--- config.mk ---
export PLATFORM = ihp-sg13g2
export DESIGN_NAME = sram_arbiter
export DESIGN_NICKNAME = d
export VERILOG_FILES = /design/src/rtl/sram_arbiter.sv
export SDC_FILE = /design/constraint.sdc
export NUM_CORES = 1
export LEC_CHECK = 0
export BUFFER_PORTS_ARGS = -buffer_cell sg13g2_buf_2
export CAP_MARGIN = 15
export CELL_PAD_IN_SITES_DETAIL_PLACEMENT = 0
export CELL_PAD_IN_SITES_GLOBAL_PLACEMENT = 1
export CORE_MARGIN = 20
export CORE_UTILIZATION = 40
export DETAILED_ROUTE_END_ITERATION = 8
export PLACE_DENSITY = 0.93
export SLEW_MARGIN = 20
export SYNTH_ARGS = -nofsm -noshare
export SYNTH_HDL_FRONTEND = slang
export SYNTH_SLANG_ARGS = --single-unit
--- constraint.sdc ---
create_clock -name clock -period 2.7 [get_ports clock]
set_input_delay 0.135 -clock clock [delete_from_list [all_inputs] [get_ports clock]]
set_output_delay 0.135 -clock clock [all_outputs]
set_load 0.02 [all_outputs]
--- src/rtl/sram_arbiter.sv ---
// sram_arbiter: shares one external 16-bit SRAM (used byte-wide) between
// three requesters using a registered sequencer.
//   - video fetch port (reads), fixed highest priority
//   - ioctl loader port (writes)
//   - CPU port (reads and writes)
// The loader and the CPU share the SRAM by a round-robin pointer.
// Every SRAM-side output and every ack comes straight from a flop, so no
// combinational path runs from the requests to the pins.
//
// Ports:
//   clock, reset        system clock, synchronous active-high reset
//   vidRq/vidA          video request (level) and byte address
//   vidQ/vidAck         video read data and one-cycle completion pulse
//   ldRq/ldA/ldD        loader request (level), byte address, write data
//   ldAck               loader completion pulse
//   cpuRq/cpuWe/cpuA/cpuD  CPU request, direction (1=write), address, data
//   cpuQ/cpuAck         CPU read data and completion pulse
//   sramA               SRAM word address (byte address >> 1)
//   sramUb/sramLb       active-low byte-lane enables
//   sramOe/sramWe       active-low output/write strobes
//   sramDqO/sramDqOe    write data (byte on both lanes) and drive enable
//   sramDqI             data sampled from the SRAM bus
module sram_arbiter #(
  parameter int AW = 22
) (
  input  logic          clock,
  input  logic          reset,
  // video port
  input  logic          vidRq,
  input  logic [AW-1:0] vidA,
  output logic [7:0]    vidQ,
  output logic          vidAck,
  // loader port
  input  logic          ldRq,
  input  logic [AW-1:0] ldA,
  input  logic [7:0]    ldD,
  output logic          ldAck,
  // CPU port
  input  logic          cpuRq,
  input  logic          cpuWe,
  input  logic [AW-1:0] cpuA,
  input  logic [7:0]    cpuD,
  output logic [7:0]    cpuQ,
  output logic          cpuAck,
  // SRAM side
  output logic [AW-2:0] sramA,
  output logic          sramUb,
  output logic          sramLb,
  output logic          sramOe,
  output logic          sramWe,
  output logic [15:0]   sramDqO,
  output logic          sramDqOe,
  input  logic [15:0]   sramDqI
);

  typedef enum logic [2:0] {
    S_IDLE,
    S_RD0,
    S_RD1,
    S_WR0,
    S_WR1,
    S_WR2
  } state_t;

  typedef enum logic [1:0] {
    P_VID,
    P_LD,
    P_CPU
  } port_t;

  // Round-robin pointer: which of loader/CPU wins when both are pending.
  localparam logic RR_LD  = 1'b0;
  localparam logic RR_CPU = 1'b1;

  state_t        state_q, state_d;
  port_t         port_q, port_d;
  logic          rr_q, rr_d;
  logic          hi_q, hi_d;          // latched byte lane (address bit 0)
  logic [AW-2:0] addr_q, addr_d;
  logic          ub_q, ub_d;
  logic          lb_q, lb_d;
  logic          oe_q, oe_d;
  logic          we_q, we_d;
  logic [15:0]   dqo_q, dqo_d;
  logic          dqoe_q, dqoe_d;
  logic          vidAck_q, vidAck_d;
  logic          ldAck_q, ldAck_d;
  logic          cpuAck_q, cpuAck_d;
  logic [7:0]    vidQ_q, vidQ_d;
  logic [7:0]    cpuQ_q, cpuQ_d;

  // A port whose ack is high this cycle is masked, so a requester that
  // drops its level one cycle late is not served twice.
  logic vid_v, ld_v, cpu_v;
  logic gnt_vid, gnt_ld, gnt_cpu, gnt_any;
  logic [AW-1:0] g_addr;
  logic [7:0]    g_data;
  logic          g_wr;
  logic [7:0]    rd_byte;

  assign vid_v = vidRq & ~vidAck_q;
  assign ld_v  = ldRq  & ~ldAck_q;
  assign cpu_v = cpuRq & ~cpuAck_q;

  // Video wins outright; a lone loader/CPU request wins regardless of rr.
  assign gnt_vid = vid_v;
  assign gnt_ld  = ~vid_v & ld_v & (~cpu_v | (rr_q == RR_LD));
  assign gnt_cpu = ~vid_v & cpu_v & ~gnt_ld;
  assign gnt_any = gnt_vid | gnt_ld | gnt_cpu;

  always_comb begin
    g_addr = vidA;
    g_data = 8'h00;
    g_wr   = 1'b0;
    if (gnt_ld) begin
      g_addr = ldA;
      g_data = ldD;
      g_wr   = 1'b1;
    end else if (gnt_cpu) begin
      g_addr = cpuA;
      g_data = cpuD;
      g_wr   = cpuWe;
    end
  end

  assign rd_byte = hi_q ? sramDqI[15:8] : sramDqI[7:0];

  always_comb begin
    state_d  = state_q;
    port_d   = port_q;
    rr_d     = rr_q;
    hi_d     = hi_q;
    addr_d   = addr_q;
    ub_d     = ub_q;
    lb_d     = lb_q;
    oe_d     = 1'b1;
    we_d     = 1'b1;
    dqo_d    = dqo_q;
    dqoe_d   = dqoe_q;
    vidAck_d = 1'b0;
    ldAck_d  = 1'b0;
    cpuAck_d = 1'b0;
    vidQ_d   = vidQ_q;
    cpuQ_d   = cpuQ_q;

    unique case (state_q)
      S_IDLE: begin
        ub_d   = 1'b1;
        lb_d   = 1'b1;
        dqoe_d = 1'b0;
        if (gnt_any) begin
          if (gnt_vid)      port_d = P_VID;
          else if (gnt_ld)  port_d = P_LD;
          else              port_d = P_CPU;
          // The loader/CPU winner hands priority to the other one.
          if (gnt_ld)  rr_d = RR_CPU;
          if (gnt_cpu) rr_d = RR_LD;
          addr_d = g_addr[AW-1:1];
          hi_d   = g_addr[0];
          ub_d   = ~g_addr[0];
          lb_d   = g_addr[0];
          if (g_wr) begin
            dqo_d   = {g_data, g_data};
            dqoe_d  = 1'b1;
            state_d = S_WR0;
          end else begin
            oe_d    = 1'b0;
            state_d = S_RD0;
          end
        end
      end
      S_RD0: begin
        oe_d    = 1'b0;
        state_d = S_RD1;
      end
      S_RD1: begin
        ub_d    = 1'b1;
        lb_d    = 1'b1;
        state_d = S_IDLE;
        if (port_q == P_VID) begin
          vidQ_d   = rd_byte;
          vidAck_d = 1'b1;
        end else begin
          cpuQ_d   = rd_byte;
          cpuAck_d = 1'b1;
        end
      end
      S_WR0: begin
        // Data has had a full cycle on the bus before the write strobe falls.
        we_d    = 1'b0;
        state_d = S_WR1;
      end
      S_WR1: begin
        // Strobe rises while address and data are still held (WR2).
        state_d = S_WR2;
      end
      S_WR2: begin
        dqoe_d  = 1'b0;
        ub_d    = 1'b1;
        lb_d    = 1'b1;
        state_d = S_IDLE;
        if (port_q == P_LD) ldAck_d  = 1'b1;
        else                cpuAck_d = 1'b1;
      end
      default: begin
        state_d = S_IDLE;
      end
    endcase
  end

  always_ff @(posedge clock) begin
    if (reset) begin
      state_q  <= S_IDLE;
      port_q   <= P_VID;
      rr_q     <= RR_LD;
      hi_q     <= 1'b0;
      addr_q   <= '0;
      ub_q     <= 1'b1;
      lb_q     <= 1'b1;
      oe_q     <= 1'b1;
      we_q     <= 1'b1;
      dqo_q    <= 16'h0000;
      dqoe_q   <= 1'b0;
      vidAck_q <= 1'b0;
      ldAck_q  <= 1'b0;
      cpuAck_q <= 1'b0;
      vidQ_q   <= 8'h00;
      cpuQ_q   <= 8'h00;
    end else begin
      state_q  <= state_d;
      port_q   <= port_d;
      rr_q     <= rr_d;
      hi_q     <= hi_d;
      addr_q   <= addr_d;
      ub_q     <= ub_d;
      lb_q     <= lb_d;
      oe_q     <= oe_d;
      we_q     <= we_d;
      dqo_q    <= dqo_d;
      dqoe_q   <= dqoe_d;
      vidAck_q <= vidAck_d;
      ldAck_q  <= ldAck_d;
      cpuAck_q <= cpuAck_d;
      vidQ_q   <= vidQ_d;
      cpuQ_q   <= cpuQ_d;
    end
  end

  assign sramA    = addr_q;
  assign sramUb   = ub_q;
  assign sramLb   = lb_q;
  assign sramOe   = oe_q;
  assign sramWe   = we_q;
  assign sramDqO  = dqo_q;
  assign sramDqOe = dqoe_q;
  assign vidAck   = vidAck_q;
  assign ldAck    = ldAck_q;
  assign cpuAck   = cpuAck_q;
  assign vidQ     = vidQ_q;
  assign cpuQ     = cpuQ_q;

endmodule

--- ihp-sg13g2_excerpts/config.mk ---
# From ihp-sg13g2/config.mk (excerpt)
# A value set with ?= is a default, which the design's own settings replace.
export DONT_USE_CELLS += \
sg13g2_lgcp_1 \
sg13g2_sighold \
sg13g2_slgcp_1 \
sg13g2_dfrbp_2
export IO_PLACER_V ?= Metal2
export IO_PLACER_H ?= Metal3
export MIN_ROUTING_LAYER    ?= Metal2
export MAX_ROUTING_LAYER    ?= Metal5
--- ihp-sg13g2_excerpts/tech.lef ---
# From ihp-sg13g2/lef/sg13g2_tech.lef (excerpt)
LAYER Metal1
  TYPE ROUTING ;
  DIRECTION HORIZONTAL ;
  PITCH 0.42 ;
  WIDTH 0.16 ;
END Metal1
LAYER Metal2
  TYPE ROUTING ;
  DIRECTION VERTICAL ;
  PITCH 0.48 ;
  WIDTH 0.20 ;
END Metal2
LAYER Metal3
  TYPE ROUTING ;
  DIRECTION HORIZONTAL ;
  PITCH 0.42 ;
  WIDTH 0.20 ;
END Metal3
LAYER Metal4
  TYPE ROUTING ;
  DIRECTION VERTICAL ;
  PITCH 0.48 ;
  WIDTH 0.20 ;
END Metal4
LAYER Metal5
  TYPE ROUTING ;
  DIRECTION HORIZONTAL ;
  PITCH 0.42 ;
  WIDTH 0.20 ;
END Metal5
# From ihp-sg13g2/lef/sg13g2_stdcell.lef (excerpt)
SITE CoreSite
  CLASS CORE ;
  SIZE 0.48 BY 3.78 ;
END CoreSite
--- ihp-sg13g2_excerpts/setRC.tcl ---
# From ihp-sg13g2/setRC.tcl (excerpt)
# Resistance in kohm and capacitance in pF, per um of wire. Final timing uses extracted values instead.
set_layer_rc -layer Metal2 -resistance 2.53519E-03 -capacitance 1.69121E-04
set_layer_rc -layer Metal3 -resistance 1.54329E-03 -capacitance 1.82832E-04
set_layer_rc -layer Metal4 -resistance 6.31424E-04 -capacitance 1.66454E-04
set_layer_rc -layer Metal5 -resistance 6.84051E-04 -capacitance 8.57431E-05
set_wire_rc -signal -resistance 2.07259E-03 -capacitance 1.73072E-04
set_wire_rc -clock -resistance 2.48603E-03 -capacitance 1.44812E-04
--- ihp-sg13g2_excerpts/cells.lib ---
/* Parts of the Liberty data used for synthesis and timing (excerpt, values as in the source).
   Cells: for some kinds of gate, the type with the most total area after synthesis (run 1). Some
   cells of the worst setup path after layout (run 1) are included. Some of that path's arcs have
   their delay table, with only the index points near the path's slews and loads. Everything else is
   left out. */
/* ihp-sg13g2/lib/sg13g2_stdcell_typ_1p20V_25C.lib */
library (sg13g2_stdcell_typ_1p20V_25C) {
  delay_model : table_lookup;
  capacitive_load_unit (1,pf);
  leakage_power_unit : "1pW";
  time_unit : "1ns";
  voltage_unit : "1V";
  input_threshold_pct_fall : 50;
  input_threshold_pct_rise : 50;
  nom_temperature : 25;
  nom_voltage : 1.2;
  output_threshold_pct_fall : 50;
  output_threshold_pct_rise : 50;
  slew_lower_threshold_pct_fall : 20;
  slew_lower_threshold_pct_rise : 20;
  slew_upper_threshold_pct_fall : 80;
  slew_upper_threshold_pct_rise : 80;
  operating_conditions (sg13g2_stdcell_typ_1p20V_25C) {
    process : 1;
    temperature : 25;
    voltage : 1.2;
  }
  lu_table_template (TIMING_DELAY_7x7ds1) {
    variable_1 : input_net_transition;
    variable_2 : total_output_net_capacitance;
  }
  cell (sg13g2_a21oi_1) {
    area : 9.072;
    cell_leakage_power : 114.477;
    pin (Y) {
      direction : "output";
      function : "!((A1*A2)+B1)";
      timing () {
        related_pin : "A1";
        timing_sense : negative_unate;
        timing_type : combinational;
        cell_rise (TIMING_DELAY_7x7ds1) {
          index_1 ("0.0186, 0.0966");
          index_2 ("0.001, 0.0234");
          values ( \
            "0.0469102, 0.178703", \
            "0.0726478, 0.211162" \
          );
        }
      }
    }
    pin (A1) {
      direction : "input";
      capacitance : 0.00301392;
      rise_capacitance : 0.00298592;
      fall_capacitance : 0.00304192;
    }
    pin (A2) {
      direction : "input";
      capacitance : 0.00304949;
      rise_capacitance : 0.00309582;
      fall_capacitance : 0.00300316;
    }
    pin (B1) {
      direction : "input";
      capacitance : 0.00287829;
      rise_capacitance : 0.0029488;
      fall_capacitance : 0.00280779;
    }
  }
  cell (sg13g2_buf_1) {
    area : 7.2576;
    pin (X) {
      direction : "output";
      function : "A";
      timing () {
        related_pin : "A";
        timing_sense : positive_unate;
        timing_type : combinational;
        cell_rise (TIMING_DELAY_7x7ds1) {
          index_1 ("0.0186, 0.0966, 0.174");
          index_2 ("0.001, 0.0234, 0.039");
          values ( \
            "0.0497009, 0.115315, 0.158891", \
            "0.0829743, 0.149228, 0.192875", \
            "0.103788, 0.170779, 0.214343" \
          );
        }
      }
    }
    pin (A) {
      direction : "input";
      capacitance : 0.00226339;
      rise_capacitance : 0.00229273;
      fall_capacitance : 0.00223405;
    }
  }
  cell (sg13g2_dfrbpq_1) {
    area : 48.9888;
    cell_leakage_power : 510.516;
    pin (Q) {
      direction : "output";
      function : "IQ";
      timing () {
        related_pin : "CLK";
        timing_sense : non_unate;
        timing_type : rising_edge;
        cell_fall (TIMING_DELAY_7x7ds1) {
          index_1 ("0.0186, 0.0966, 0.174");
          index_2 ("0.001, 0.0234");
          values ( \
            "0.154285, 0.209118", \
            "0.191894, 0.246853", \
            "0.217177, 0.272107" \
          );
        }
      }
    }
    pin (CLK) {
      direction : "input";
      capacitance : 0.00276968;
      rise_capacitance : 0.00296935;
      fall_capacitance : 0.00253673;
    }
    pin (D) {
      direction : "input";
      capacitance : 0.00141962;
      rise_capacitance : 0.00140953;
      fall_capacitance : 0.00142972;
    }
    pin (RESET_B) {
      direction : "input";
      capacitance : 0.00508666;
      rise_capacitance : 0.00509659;
      fall_capacitance : 0.00507838;
    }
    ff (IQ,IQN) {
      clear : "RESET_B'";
      clocked_on : "CLK";
      next_state : "D";
    }
  }
  cell (sg13g2_nand2b_1) {
    area : 9.072;
    pin (Y) {
      direction : "output";
      function : "!(!A_N*B)";
      timing () {
        related_pin : "A_N";
        timing_sense : positive_unate;
        timing_type : combinational;
        cell_fall (TIMING_DELAY_7x7ds1) {
          index_1 ("0.0186, 0.0966");
          index_2 ("0.0234, 0.039, 0.0648");
          values ( \
            "0.158686, 0.222765, 0.32854", \
            "0.191487, 0.25572, 0.361616" \
          );
        }
      }
    }
    pin (A_N) {
      direction : "input";
      capacitance : 0.00224218;
      rise_capacitance : 0.0022721;
      fall_capacitance : 0.00221226;
    }
    pin (B) {
      direction : "input";
      capacitance : 0.00302537;
      rise_capacitance : 0.00314371;
      fall_capacitance : 0.00290704;
    }
  }
  cell (sg13g2_nand3_1) {
    area : 9.072;
    cell_leakage_power : 87.1848;
    pin (Y) {
      direction : "output";
      function : "!(A*B*C)";
      timing () {
        related_pin : "B";
        timing_sense : negative_unate;
        timing_type : combinational;
        cell_rise (TIMING_DELAY_7x7ds1) {
          index_1 ("0.0966, 0.174, 0.3294");
          index_2 ("0.001, 0.0234, 0.039");
          values ( \
            "0.057047, 0.136423, 0.18092", \
            "0.0721303, 0.171405, 0.220565", \
            "0.0919035, 0.226326, 0.287454" \
          );
        }
        cell_fall (TIMING_DELAY_7x7ds1) {
          index_1 ("0.0186, 0.0966");
          index_2 ("0.001, 0.0234, 0.039");
          values ( \
            "0.0533148, 0.188643, 0.281644", \
            "0.0793009, 0.223065, 0.316535" \
          );
        }
      }
    }
    pin (A) {
      direction : "input";
      capacitance : 0.00287977;
      rise_capacitance : 0.00291574;
      fall_capacitance : 0.0028438;
    }
    pin (B) {
      direction : "input";
      capacitance : 0.00300949;
      rise_capacitance : 0.00311491;
      fall_capacitance : 0.00290407;
    }
    pin (C) {
      direction : "input";
      capacitance : 0.00297917;
      rise_capacitance : 0.00310025;
      fall_capacitance : 0.00285809;
    }
  }
  cell (sg13g2_nor2_1) {
    area : 7.2576;
    cell_leakage_power : 82.9235;
    pin (Y) {
      direction : "output";
      function : "!(A+B)";
    }
    pin (A) {
      direction : "input";
      capacitance : 0.00304068;
      rise_capacitance : 0.00301218;
      fall_capacitance : 0.00306918;
    }
    pin (B) {
      direction : "input";
      capacitance : 0.00291906;
      rise_capacitance : 0.00299277;
      fall_capacitance : 0.00284534;
    }
  }
  cell (sg13g2_or2_1) {
    area : 9.072;
    pin (X) {
      direction : "output";
      function : "(A+B)";
      timing () {
        related_pin : "B";
        timing_sense : positive_unate;
        timing_type : combinational;
        cell_rise (TIMING_DELAY_7x7ds1) {
          index_1 ("0.0186, 0.0966, 0.174");
          index_2 ("0.001, 0.0234, 0.039");
          values ( \
            "0.0521907, 0.117816, 0.161141", \
            "0.0863646, 0.152687, 0.196159", \
            "0.107793, 0.174958, 0.218268" \
          );
        }
      }
    }
    pin (A) {
      direction : "input";
      capacitance : 0.00246875;
      rise_capacitance : 0.0024593;
      fall_capacitance : 0.00247819;
    }
    pin (B) {
      direction : "input";
      capacitance : 0.00229712;
      rise_capacitance : 0.00234896;
      fall_capacitance : 0.00224527;
    }
  }
}
== Cells and area after synthesis (run 1), for the excerpt's cell types ==
{| class="wikitable"
|+ Cells by type
! library cell !! count !! total area (um^2)
|-
| dfrbpq_1 || 60 || 2939.3
|-
| nand3_1 || 77 || 698.5
|-
| a21oi_1 || 36 || 326.6
|-
| nor2_1 || 42 || 304.8
|-
| or2_1 || 24 || 217.7
|-
| buf_1 || 25 || 181.4
|-
| nand2b_1 || 6 || 54.4
|-
| other types (24) || 143 || 1447.9
|-
| total || 413 || 6170.7
|}

== Slew, load and delay along the final worst setup path (run 1) ==
Extracted parasitics: loads include the wires, and delays are computed at the effective capacitance, not at the whole load.

* Path type: register -> register
* Clock arrival at the launching flip-flop: 0.3240 ns

{| class="wikitable"
|+ Arcs
! library cell !! arc !! edge in and out !! wire delay to the input (ns) !! input transition (ns) !! output load (pF) !! arc delay (ns)
|-
| dfrbpq_1 || CLK -> Q || rise -> fall || 0.0000 || 0.0301 || 0.0134 || 0.1902
|-
| nand2b_1 || A_N -> Y || fall -> fall || 0.0001 || 0.0494 || 0.0339 || 0.2144
|-
| nand3_1 || B -> Y || fall -> rise || 0.0004 || 0.2001 || 0.0278 || 0.1952
|-
| buf_1 || A -> X || rise -> rise || 0.0002 || 0.1533 || 0.0307 || 0.1851
|-
| buf_1 || A -> X || rise -> rise || 0.0006 || 0.1315 || 0.0206 || 0.1506
|-
| buf_1 || A -> X || rise -> rise || 0.0004 || 0.0926 || 0.0262 || 0.1551
|-
| or2_1 || B -> X || rise -> rise || 0.0003 || 0.1130 || 0.0037 || 0.0990
|-
| nand3_1 || B -> Y || rise -> fall || 0.0000 || 0.0285 || 0.0049 || 0.0801
|-
| a21oi_1 || A1 -> Y || fall -> rise || 0.0000 || 0.0828 || 0.0026 || 0.0779
|}

* Data arrival time: 1.6737 ns
* Data required time: 2.8983 ns
* Slack: 1.2246 ns

==> impl_metrics.csv, run 1 <==
group,metric,value,unit
route,vias,3387,
die,placementRows,32,
synth,synth_seq_cells,60,
worst_setup_path,startpoint_type,"flop",
sta,setup_viol,0,
worst_hold_path,hold_path_end,"sramDqO[10]",
synth,avgSynthCellArea,14.9,um2
global_routing,antenna_found_initial,0,
final_layout,drive_gt1_share,28.4,%
worst_setup_path,r2r-start,"vidAck",
clocking,post-cts-setup-buffers,0,
status,violations,"fanout limit",
worst_setup_path,required,2900,ps
sta,max_slew_margin,86.9,%
sta,fin_crit_sh,54.6,%
synth,yosysWarnings,1,
global_routing,grt_pass1_vias,3629,
worst_hold_path,hold_depth,4,
synth,synth_area,6170,um2
die,core,15000,um2
place,globalplace.congestion,0.616,
final_layout,multi_input_area,2810,um2
sta,worstMarginPinSlew,329,ps
worst_setup_path,critPathSlowestCell,"nand2b_1",
synth,yosysTopAreaCell,"dfrbpq_1",
sta,finalHoldViolCount,0,
final_layout,nets,761,
worst_setup_path,critPathArrivalTime,1670,ps
worst_setup_path,crit_path_max_fanout,8,
worst_setup_path,r2r_cells,8,
route,dr_wl_metal3,7.41,mm
final_layout,final_common_cell,"buf_2",
synth,synth_top_area_share,47.6,%
route,drt-wirelength-per-cell,24.2,um
status,outcome,"complete, but fails checks",
power_and_ir_drop,power,0.00257,W
global_routing,grt_pass1_wl,24.4,mm
sta,fmax,678,MHz
clocking,hold_buffers,1,
sta,fin_crit,1480,ps
clocking,clkTransAtPathRegs,30,ps
clocking,clockBufferDepth,2,
worst_setup_path,end_kind,"flop",
clocking,cts-root-buf,"buf_4",
synth,syn_inst,413,
place,pre_cts_slack,1240,ps
place,hpwl,13.6,mm
sta,setup_ws,1220,ps
sta,skew,4.70,ps
sta,rsz0062_at_grt,"false",
worst_hold_path,hold_path_startpoint,"ldD[2]",
clocking,numClockSinks,60,
route,wl_metal2,8.22,mm
worst_hold_path,worst_hold_path_type,"in -> reg",
sta,tns,0,ps
worst_setup_path,criticalPathCategory,"reg -> reg",
die,dieArea,27000,um2
die,die_h,164,um
sta,drv_fanout,1,
clocking,cts_tree,"done",
final_layout,register_area,2940,um2
clocking,numCtsBuffers,17,
synth,post_synth_num_cell_types,31,
clocking,clk_latency,330,ps
global_routing,grt_use_total,8.21,%
final_layout,diodes,0,
worst_setup_path,crit_path_frequent_cell,"buf_1",
worst_setup_path,critical_path.top_delay_family,"simple AND/OR/NAND/NOR gates",
die,nWellTaps,0,
final_layout,area_growth_syn_to_layout,37.2,%
worst_setup_path,path_cells,"nand2b_1 > nand3_1 > buf_1 > buf_1 > buf_1 > or2_1 > nand3_1 > a21oi_1",
route,route.metal4.wl,307,um
final_layout,final_cell_mix,"buf_2 (164), nand3_1 (77), dfrbpq_1 (60), tiehi (60)",
clocking,cts-htree-levels,4,
power_and_ir_drop,cellPowerDensity,303,nW/um2
flow_run,maxCapViolations,0,
power_and_ir_drop,p_leak,447,nW
die,die_w,164,um
synth,ys_seq_area_share,47.6,%
sta,slew_viol_final,0,
worst_setup_path,critPathBufInv,3,
route,first_iter_violations,158,
power_and_ir_drop,vdd_drop_max,4.66,mV
worst_setup_path,worstReg2RegEnd,"sramA[1]",
route,wl,15.9,mm
final_layout,fillers,878,
global_routing,grt_start_max_net_pins,17,
clocking,post_cts_resized,0,
die,start_util,41.2,%
die,io_pins,165,
route,post_drt_via_cell_ratio,5.14,
global_routing,grt_overflow,0,
route,firstDrtPassIters,4,
route,drc,0,
synth,ys.flop_type,"dfrbpq_1",
worst_setup_path,critPathMaxStageDelay,210,ps
route,ant_nets,0,
place,port_buffers,164,
worst_setup_path,rrSetupSlack,1220,ps
synth,ys_top_cells_by_area,"dfrbpq_1 (48%), nand3_1 (11%), a21oi_1 (5.3%)",
-- area by class of cell --
| class | instances | area share, % |
|---|---|---|
| multi-input combinational | 300 | 33.2 |
| clock buffer | 17 | 4.63 |
| sequential | 60 | 34.7 |
| clock inverter | 4 | 0.257 |
| tie | 60 | 5.14 |
| timing repair buffer | 207 | 21.4 |
| inverter | 11 | 0.707 |
-- cell usage after synthesis (2+ instances only) --
master and count:
a21o_1 3, nor2_1 42, nand3b_1 2, mux2_1 16
nand3_1 77, nor3_1 18, buf_2 12, inv_1 11
and2_1 2, or2_1 24, o21ai_1 32, dfrbpq_1 60
nor2b_2 2, nand2b_1 6, buf_1 25, nand2_1 28
buf_4 3, a21oi_1 36, nor2b_1 2
-- worst min-delay path: cells and delay by family --
family	cells	cell delay, ps
buf+inv	2	90
mux	1	90
compound gates	1	50
-- layer usage --
metal	part of all wire [%]	global-route usage [%]
Metal5	0	0
Metal4	1.9	0
Metal3	46	13.6
Metal2	52	20.0
-- flip-flops by register name (all words and copies together) (netlist names), 2 cells and up --
| name | count |
|---|---|
| sramA | 21 |
| cpuQ | 8 |
| sramDqO | 8 |
| vidQ | 8 |
| state_q | 3 |
| port_q | 2 |
-- stage by stage --
step           cells  area, um2  hold slack [ps]  utilization, %
6_report         659       8460             69.3            56.5
5_1_grt          659       8460             66.2            56.5
4_1_cts          659       8460             59.3            56.5
3_5_place_dp     637       8030              292            53.6
3_3_place_gp     637       8030              288            53.6
2_1_floorplan    472       6600              266               -
-- power by group --
group	total (W)	internal, W	switching, W
Sequential	0.00137	0.00133	0.0000374
Combinational	0.000497	0.000207	0.000290
Clock	0.000700	0.000449	0.000250
Total	0.00257	0.00199	0.000577
-- kinds of logic after synthesis --
logic type	synth area share [%]
buffers and inverters	6.76
multiplexers	4.70
XOR/XNOR	0.235
flip-flops	47.6
other	0.118
AO/OA/AOI/OAI	11.3
AND/OR/NAND/NOR	29.3
-- worst max path at each step --
stage | start | to | cells past startpoint
2_1_floorplan | vidAck | sramA[4] | 8
3_3_place_gp | ldRq | sramA[1] | 9
3_5_place_dp | ldRq | sramA[6] | 9
4_1_cts | vidAck | sramA[6] | 8
5_1_grt | vidAck | sramA[1] | 8
6_report | vidAck | sramA[1] | 8
Note: power is estimated with default switching activity, not from simulation.
==> inputs of run 2 (changes only) <==
--- a/config.mk
+++ b/config.mk
@@ -10,9 +10,9 @@
 export CELL_PAD_IN_SITES_DETAIL_PLACEMENT = 0
 export CELL_PAD_IN_SITES_GLOBAL_PLACEMENT = 1
 export CORE_MARGIN = 20
-export CORE_UTILIZATION = 40
+export CORE_UTILIZATION = 33
 export DETAILED_ROUTE_END_ITERATION = 8
-export PLACE_DENSITY = 0.93
+export PLACE_DENSITY = 0.82
 export SLEW_MARGIN = 20
 export SYNTH_ARGS = -nofsm -noshare
 export SYNTH_HDL_FRONTEND = slang
==> constraint.sdc (replaced) <==
create_clock -name clock -period 1.25 [get_ports clock]
set_input_delay 0.0625 -clock clock [delete_from_list [all_inputs] [get_ports clock]]
set_output_delay 0.0625 -clock clock [all_outputs]
set_load 0.02 [all_outputs]
==> run 2 against run 1 <==
Against the previous run:
- the flow still finishes with violations (fanout limit)
- clock power rose by 120%
- via count grew 3.2%
- largest cell class unchanged
- highest routed layer unchanged
- setup slack lost 1100 ps
==> impl_metrics.csv, run 2 (synthesis gave the netlist of run 1 again) <==
group,metric,value,unit
status,outcome,"complete, but fails checks",
status,violations,"fanout limit",
place,dpl_cell_area,8180,um2
worst_hold_path,worst_hold_path_type,"in -> reg",
final_layout,diodes,0,
final_layout,final_common_cell,"buf_2",
clocking,cts_tree,"done",
final_layout,area_growth_syn_to_layout,43.4,%
route,vias,3496,
global_routing,grt_start_max_net_pins,17,
final_layout,multi_input_area,2810,um2
power_and_ir_drop,cellPowerDensity,637,nW/um2
global_routing,grt_pass1_wl,25.9,mm
place,post-place-cells,653,
place,globalplace.congestion,0.602,
flow_run,maxCapViolations,0,
sta,finalHoldViolCount,0,
sta,fin_crit,1130,ps
route,wl,17.1,mm
sta,worstMarginPinSlew,219,ps
die,die_w,177,um
worst_setup_path,crit_path_max_fanout,8,
clocking,cts-htree-levels,4,
route,ant_nets,0,
worst_setup_path,startpoint_type,"flop",
final_layout,stdcell_count,689,
clocking,clk_latency,330,ps
worst_setup_path,end_kind,"flop",
power_and_ir_drop,vdd_drop_max,8.38,mV
clocking,cts-root-buf,"buf_4",
final_layout,finalCoreUtilization,49.1,%
final_layout,nets,791,
global_routing,antenna_found_initial,0,
clocking,numClockSinks,60,
global_routing,grt_use_total,7.53,%
sta,fin_crit_sh,90.4,%
sta,slew_viol_final,0,
sta,max_slew_margin,91.3,%
final_layout,fin_area,8850,um2
die,die_h,177,um
die,core,18000,um2
route,drc,0,
worst_setup_path,criticalPathCategory,"reg -> reg",
sta,skew,3.15,ps
place,hpwl,14.4,mm
power_and_ir_drop,power,0.00563,W
final_layout,largest_reg_flops,21,
worst_setup_path,critPathArrivalTime,1330,ps
clocking,numCtsBuffers,17,
clocking,clockBufferDepth,2,
die,dieArea,31200,um2
die,nWellTaps,0,
clocking,clkTransAtPathRegs,30,ps
final_layout,final_cell_mix,"buf_2 (177), nand3_1 (77), dfrbpq_1 (60), tiehi (60), buf_1 (44)",
die,io_pins,165,
sta,setup_viol,0,
final_layout,register_area,2940,um2
place,port_buffers,164,
sta,drv_fanout,1,
global_routing,grt_overflow,0,
power_and_ir_drop,p_leak,620,nW
worst_setup_path,required,1450,ps
global_routing,grt_pass1_vias,3776,
die,placementRows,35,
route,first_iter_violations,96,
sta,fmax,885,MHz
route,post_drt_via_cell_ratio,5.07,
final_layout,drive_gt1_share,29.3,%
final_layout,fillers,1110,
route,drt-wirelength-per-cell,24.8,um
die,start_util,34.2,%
route,firstDrtPassIters,4,
==> run 2: cell types whose count changed in the layout (fill, tap and decap cells not counted) <==
cell	before	now
buf_1	42	44
buf_2	164	177
buf_4	1	2
buf_8	16	17
dlygate4sd3_1	1	14
==> run 2: layer usage <==
layer   part of all wire, %  wire length, um  global-route usage [%]  up-vias
Metal5                    0                0                       0        -
Metal4                  2.2              383                   0.131        0
Metal3                   43             7340                    11.5       43
Metal2                   55             9360                    19.4     1510
Metal1                    -                -                       -     1943
==> run 2: timing repair <==
| action | 4_1_cts | 5_1_grt |
|---|---|---|
| hold endpoints to repair | 9 | 3 |
| pin swaps | 0 | 1 |
| gates resized for setup | 1 | 9 |
| setup endpoints to repair | 1 | 24 |
| hold buffers | 11 | 3 |
| setup buffers | 0 | 1 |
==> run 2: path summary, 6_finish.rpt <==
path                                start     endpoint  slack (ps)  cells past startpoint
worst max-delay path               vidAck  sramDqO[12]         120                      6
worst min-delay path              cpuD[4]  sramDqO[12]          10                      4
worst max register to register     vidAck  sramDqO[12]         120                      6
worst min register to register  sramA[20]    sramA[20]         290                      2
==> run 2: final cells by class <==
type | count | share of cell area, %
inverter | 11 | 0.677
timing repair buffer | 237 | 24.8
sequential | 60 | 33.2
multi-input combinational | 300 | 31.7
clock inverter | 4 | 0.246
tie | 60 | 4.92
clock buffer | 17 | 4.43
==> run 2: critical path, cell delays in order (launching register included) <==
cell	delay, ps
dfrbpq_1	200
nand2b_1	130
nand3_1	80
buf_2	130
buf_1	180
mux2_1	200
a21oi_1	80
==> run 2: power by group <==
group | total, W | switching [W] | internal [W]
combinational | 0.00115 | 0.000644 | 0.000507
clock | 0.00152 | 0.000546 | 0.000971
sequential | 0.00296 | 0.0000837 | 0.00288
==> run 2: through the flow <==
step	setup TNS, ps	hold slack [ps]	setup slack (ps)
6_report	0	10.9	120
5_1_grt	-0.137	2.47	-0.137
4_1_cts	0	0.926	18.9
3_5_place_dp	0	249	9.05
3_3_place_gp	0	254	32.0
2_1_floorplan	0	193	198
